### src/rtl/response_misr.sv
// response_misr: multiple-input signature register with an IDLE/RUN/DONE
// controller. Compacts CYCLES valid response vectors into a WIDTH-bit
// signature, then holds it until the next start.
module response_misr #(
    parameter int               WIDTH  = 7,
    parameter logic [WIDTH-1:0] POLY   = 7'h60,
    parameter logic [WIDTH-1:0] SEED   = 7'h00,
    parameter int               CYCLES = 16,
    parameter int               CNT_W  = $clog2(CYCLES+1)
) (
    input  logic             clk,
    input  logic             rst,
    input  logic             start,
    input  logic             resp_valid,
    input  logic [WIDTH-1:0] resp,
    output logic             busy,
    output logic             done,
    output logic [WIDTH-1:0] sig,
    output logic [CNT_W-1:0] count
);

    typedef enum logic [1:0] {
        IDLE = 2'd0,
        RUN  = 2'd1,
        DONE = 2'd2
    } state_t;

    localparam logic [CNT_W-1:0] LAST_IDX = CNT_W'(CYCLES - 1);

    state_t           state_q, state_d;
    logic [WIDTH-1:0] sig_q, sig_d;
    logic [CNT_W-1:0] cnt_q, cnt_d;
    logic             busy_q, done_q;
    logic             fb;
    logic [WIDTH-1:0] sig_step;

    // Fibonacci feedback: parity of the tapped bits enters at bit 0,
    // then the whole response vector is folded in.
    always_comb begin
        fb       = ^(sig_q & POLY);
        sig_step = {sig_q[WIDTH-2:0], fb} ^ resp;
    end

    // Next-state, signature and counter decode; start only acts outside RUN,
    // and vectors are only compacted while in RUN.
    always_comb begin
        state_d = state_q;
        sig_d   = sig_q;
        cnt_d   = cnt_q;
        case (state_q)
            IDLE, DONE: begin
                if (start) begin
                    state_d = RUN;
                    sig_d   = SEED;
                    cnt_d   = '0;
                end
            end
            RUN: begin
                if (resp_valid) begin
                    sig_d = sig_step;
                    cnt_d = cnt_q + CNT_W'(1);
                    if (cnt_q == LAST_IDX)
                        state_d = DONE;
                end
            end
            default: begin
                state_d = IDLE;
                sig_d   = SEED;
                cnt_d   = '0;
            end
        endcase
    end

    // State, signature and counter registers; status flags are registered
    // from the next state so they line up with the state register.
    always_ff @(posedge clk) begin
        if (rst) begin
            state_q <= IDLE;
            sig_q   <= SEED;
            cnt_q   <= '0;
            busy_q  <= 1'b0;
            done_q  <= 1'b0;
        end else begin
            state_q <= state_d;
            sig_q   <= sig_d;
            cnt_q   <= cnt_d;
            busy_q  <= (state_d == RUN);
            done_q  <= (state_d == DONE);
        end
    end

    assign busy  = busy_q;
    assign done  = done_q;
    assign sig   = sig_q;
    assign count = cnt_q;

endmodule

### config.mk
export PLATFORM = ihp-sg13g2
export DESIGN_NAME = response_misr
export DESIGN_NICKNAME = d
export VERILOG_FILES = /design/src/rtl/response_misr.sv
export SDC_FILE = /design/constraint.sdc
export NUM_CORES = 1
export LEC_CHECK = 0
export BUFFER_PORTS_ARGS = -buffer_cell sg13g2_buf_4
export CAP_MARGIN = 20
export CELL_PAD_IN_SITES_DETAIL_PLACEMENT = 0
export CELL_PAD_IN_SITES_GLOBAL_PLACEMENT = 1
export CORE_MARGIN = 22
export CORE_UTILIZATION = 30
export DETAILED_ROUTE_END_ITERATION = 10
export MAX_ROUTING_LAYER = Metal4
export PLACE_DENSITY = 0.7
export SLEW_MARGIN = 20
export SYNTH_ARGS = -nofsm -noshare
export SYNTH_HDL_FRONTEND = slang
export SYNTH_SLANG_ARGS = --single-unit
### constraint.sdc
create_clock -name clk -period 2.2 [get_ports clk]
set_input_delay 0.44 -clock clk [delete_from_list [all_inputs] [get_ports clk]]
set_output_delay 0.44 -clock clk [all_outputs]
set_load 0.1 [all_outputs]
# Word level (Yosys, flattened, before mapping)
# Index checks and enable logic that the tools add are counted.
# totals
register_bits	16
output_inout_bits	14
inputBits	11
# classes
muxes	10
add_sub_neg	1
eq_ne	7
reduce_logical	4
n_bitwise	1
# op_table
cell	n
2-to-1 mux 7 bit	2
case mux 7 bit (2 select lines)	1
2-to-1 mux 5 bit	2
case mux 5 bit (2 select lines)	1
parity 7 bit	1
XOR 7 bit	1
2-to-1 mux 2 bit	3
adder 5 x 1 -> 5 bit, second input constant	1
== test 5 x 4 -> 1 bit, second input constant	1
== test 2 x 1 -> 1 bit, second input constant	2
== test 2 bit, second input constant	2
inequality test 2 bit, second input constant	2
case mux 2 bit (2 select lines)	1
zero test 2 bit	1
AND reduction 2 bit	1
OR reduction 2 bit	1

# Depth between registers and ports, before layout
# depth
word_depth	5
ltp_mapped	5
ltp_nobuf	4

# Worst setup path after synthesis
# Ideal clock, no wire load.
# synth_path
path_kind	reg2reg
start	register state_q[0]
end	register sig_q[5] (netlist: sig[5])
setup_time_ps	125
arrival_time_ps	1054
path_stages_with_launch	6
path_buffers	1
synth_period_minus_slack_ps	1179
slack_ps	1021
cell_sequence	dfrbpq_1 -> nor2b_2 -> a21o_2 -> buf_8 -> a22oi_1 -> nor2_1
# synth_via
elab_chain_cells	4
word_cells_on_any_way	8
cone_classes	eq/ne (4); mux (1); reduce/logical (3)
# synth_lines
element	line_no	text
start: declaration	30	state_t state_q, state_d;
start signal: assignment	84	state_q <= state_d;
== test 2 bit or zero test 2 bit (tied branches)	50	case (state_q)
OR reduction 2 bit	50	
inequality test 2 bit (no source line)	n/a	
AND reduction 2 bit (no source line)	n/a	
end signal: assignment	85	sig_q <= sig_d;
end: declaration	31	logic [WIDTH-1:0] sig_q, sig_d;
# Parallel ways exist; a longest one is shown, timed or not.
# A chain may end at the register's enable or synchronous reset.

==> metrics.yaml <==
cells_and_area:
  final.fill_count: 270
  drive_gt1_share_pct: 26.7
  num_antenna_cells: 0
  area_growth_pct: 34.2
  nets: 129
  utilization_pct: 41.8
timing:
  setup_tns_ns: 0
  period_needed_ns: 1.08
  finClkSkew_ns: 0.00194
  holdWs_ns: 0.360
  setup_viol: 0
  slew_headroom_pct: 93.1
  rsz0062_at_grt: "false"
  timing.fmax_mhz: 926
  hold_viol: 0
  tightest_slew_ns: 0.173
  finalCritPeriodShare_pct: 49.1
  drv_slew: 0
  drv_fanout: 0
clocking:
  cts-root-buf: "buf_2"
  cts_hold_buf: 0
  path_clk_slew_ns: 0.07
  cts_sinks: 14
  clkLatencyLatePin_ns: 0.17
  cts_tree: "done"
  cts-buffers-inserted: 3
  cts-resized-gates: 0
  cts.htree.levels: 1
  clk_path_buf_depth: 2
  post-cts-setup-buffers: 0
grt:
  busiest_layer: "Metal2"
  grt_overflow: 0
  grt.total_usage_pct: 4.46
  globalRoutemetal4Util_pct: 0
  grt_pass1_vias: 687
  grt_start_max_net_pins: 9
  grt_pass1_wl_um: 4280
  antenna_found_initial: 0
  metal2_usage_pct: 7.23
  use_metal3_pct: 5.72
floorplanning:
  nWellTaps: 0
  fp.dieH_um: 110
  initial_core_util_pct: 31.1
  num_io_pins: 25
  die_w_um: 110
  core_area_um2: 4260
  dieArea_um2: 12200
  rows: 17
worst_setup_path:
  crit_fanout: 7
  arrival_ns: 0.64
  path_delay_family: "flip-flops"
  r2r_start: "state_q[0]"
  critPathLaunchType: "register"
  critical_path_class: "reg -> out"
  cp-startpoint: "state_q[0]"
  cp_num_buf_inv: 1
  cpMaxStageDelayCell: "dfrbpq_1"
  critPathMaxStageDelay_ns: 0.26
  path_cells: "buf_4"
  r2r_cells: 4
  regToRegSetupSlack_ns: 1.31
  cp-end-kind: "output port"
  critPathRequiredTime_ns: 1.76
  rr_endpoint: "sig[4]"
job:
  drv_cap: 0
placement:
  gp_congestion: 0.661
  portBuffers: 24
  hpwl_um: 2160
detailed_routing:
  drtAntennaViolNets: 0
  wire_per_inst_um: 22.3
  drc: 0
  vias_per_cell: 5.21
  routed_wl_um: 2590
  drt-metal2-wl_um: 1240
  wl_metal3_um: 1350
  routed-via-count: 604
  drtPass1Iterations: 3
  dr_wl_metal4_um: 0
  drtIter0Drc: 27
pwr:
  powerDensity_nw_per_um2: 282
  leakagePower_uw: 0.164
  ir_drop_v: 0.00120
hold_path:
  min_path_cells: 2
  hold_end: "count[0]"
  hp-class: "reg -> reg"
  hold_path_startpoint: "count[0]"
synth:
  avgSynthCellArea_um2: 17.4
  ys.flop_type: "dfrbpq_1"
  syn_area_um2: 1320
  yosys-top-cells-area: "dfrbpq_1, xor2_1, a22oi_1, nor2_1, nand2_1"
  synth_largest_area_cell: "dfrbpq_1"
  synth_common_cells: "dfrbpq_1, nor2_1, a22oi_1, nand2_1, xor2_1"
  ys_warn_count: 1
  synth_cell_types: 22
  ys_seq_elements: 14
  synth.most_common_cell: "dfrbpq_1"
  syn_inst: 76
  yosysSeqAreaShare_pct: 51.8
  yosysTopAreaCellShare_pct: 51.8
outcome:
  status: "finished clean"
[cells in the final DEF, fill, tap and decap left out]
cell and count:
a21o_2 1, a21oi_1 5, a21oi_2 1, a22oi_1 7
and2_1 1, and3_1 1, buf_1 2, buf_2 3
buf_4 24, dfrbpq_1 14, inv_1 3, mux2_1 2
nand2_1 7, nand2b_1 3, nor2_1 8, nor2_2 1
nor2b_2 1, nor3_1 5, o21ai_1 3, or3_1 1
tiehi 14, xnor2_1 3, xor2_1 6
[cell families after synthesis]
family,synth area share (%)
compound gates,13.4
xor+xnor,9.86
buf+inv,3.56
flops,51.8
mux,2.74
other cells,0.548
simple gates,18.1
[registers in the layout, summed over array words and instances, names as in the netlist]
name,cells
count,5
sig,7
state_q,2
[where the power goes]
group          internal, uW  switching, uW
sequential              349           5.15
combinational          26.4           46.1
clock                  27.4           46.4
total                   403           97.7
[per-layer routing]
metal / part of all wire, % / vias up
Metal5: 0 / -
Metal4: 0 / 0
Metal3: 52 / 0
Metal2: 48 / 267
Metal1: - / 337
[worst max path at each step]
| stage | endpoint | slack [ns] | depth (start not counted) |
|---|---|---|---|
| final | busy | 1.12 | 1 |
| after global routing | busy | 1.08 | 1 |
| after CTS | busy | 1.10 | 1 |
| after detailed placement | state_q[1] | 1.12 | 5 |
| after global placement | state_q[1] | 1.12 | 5 |
| after floorplan | sig[5] | 1.02 | 5 |
[per-stage QoR]
stage	total power [uW]	worst slack [ns]	std cells	instance area, um^2
after floorplan	411	1.02	89	1420
after global placement	434	1.12	113	1750
after detailed placement	434	1.12	113	1750
after CTS	506	1.10	116	1780
after global routing	520	1.08	116	1780
final	501	1.12	116	1780
[area by class of cell]
class                   count  area (um^2)  area share (%)
tie cells                  14          102            5.71
clock buffers               3         27.2            1.53
multi-input cells          56          584            32.9
inverters                   3         16.3           0.918
flip-flops and latches     14          686            38.6
repair buffers             26          363            20.4
Power figures use the tool's default switching activity.
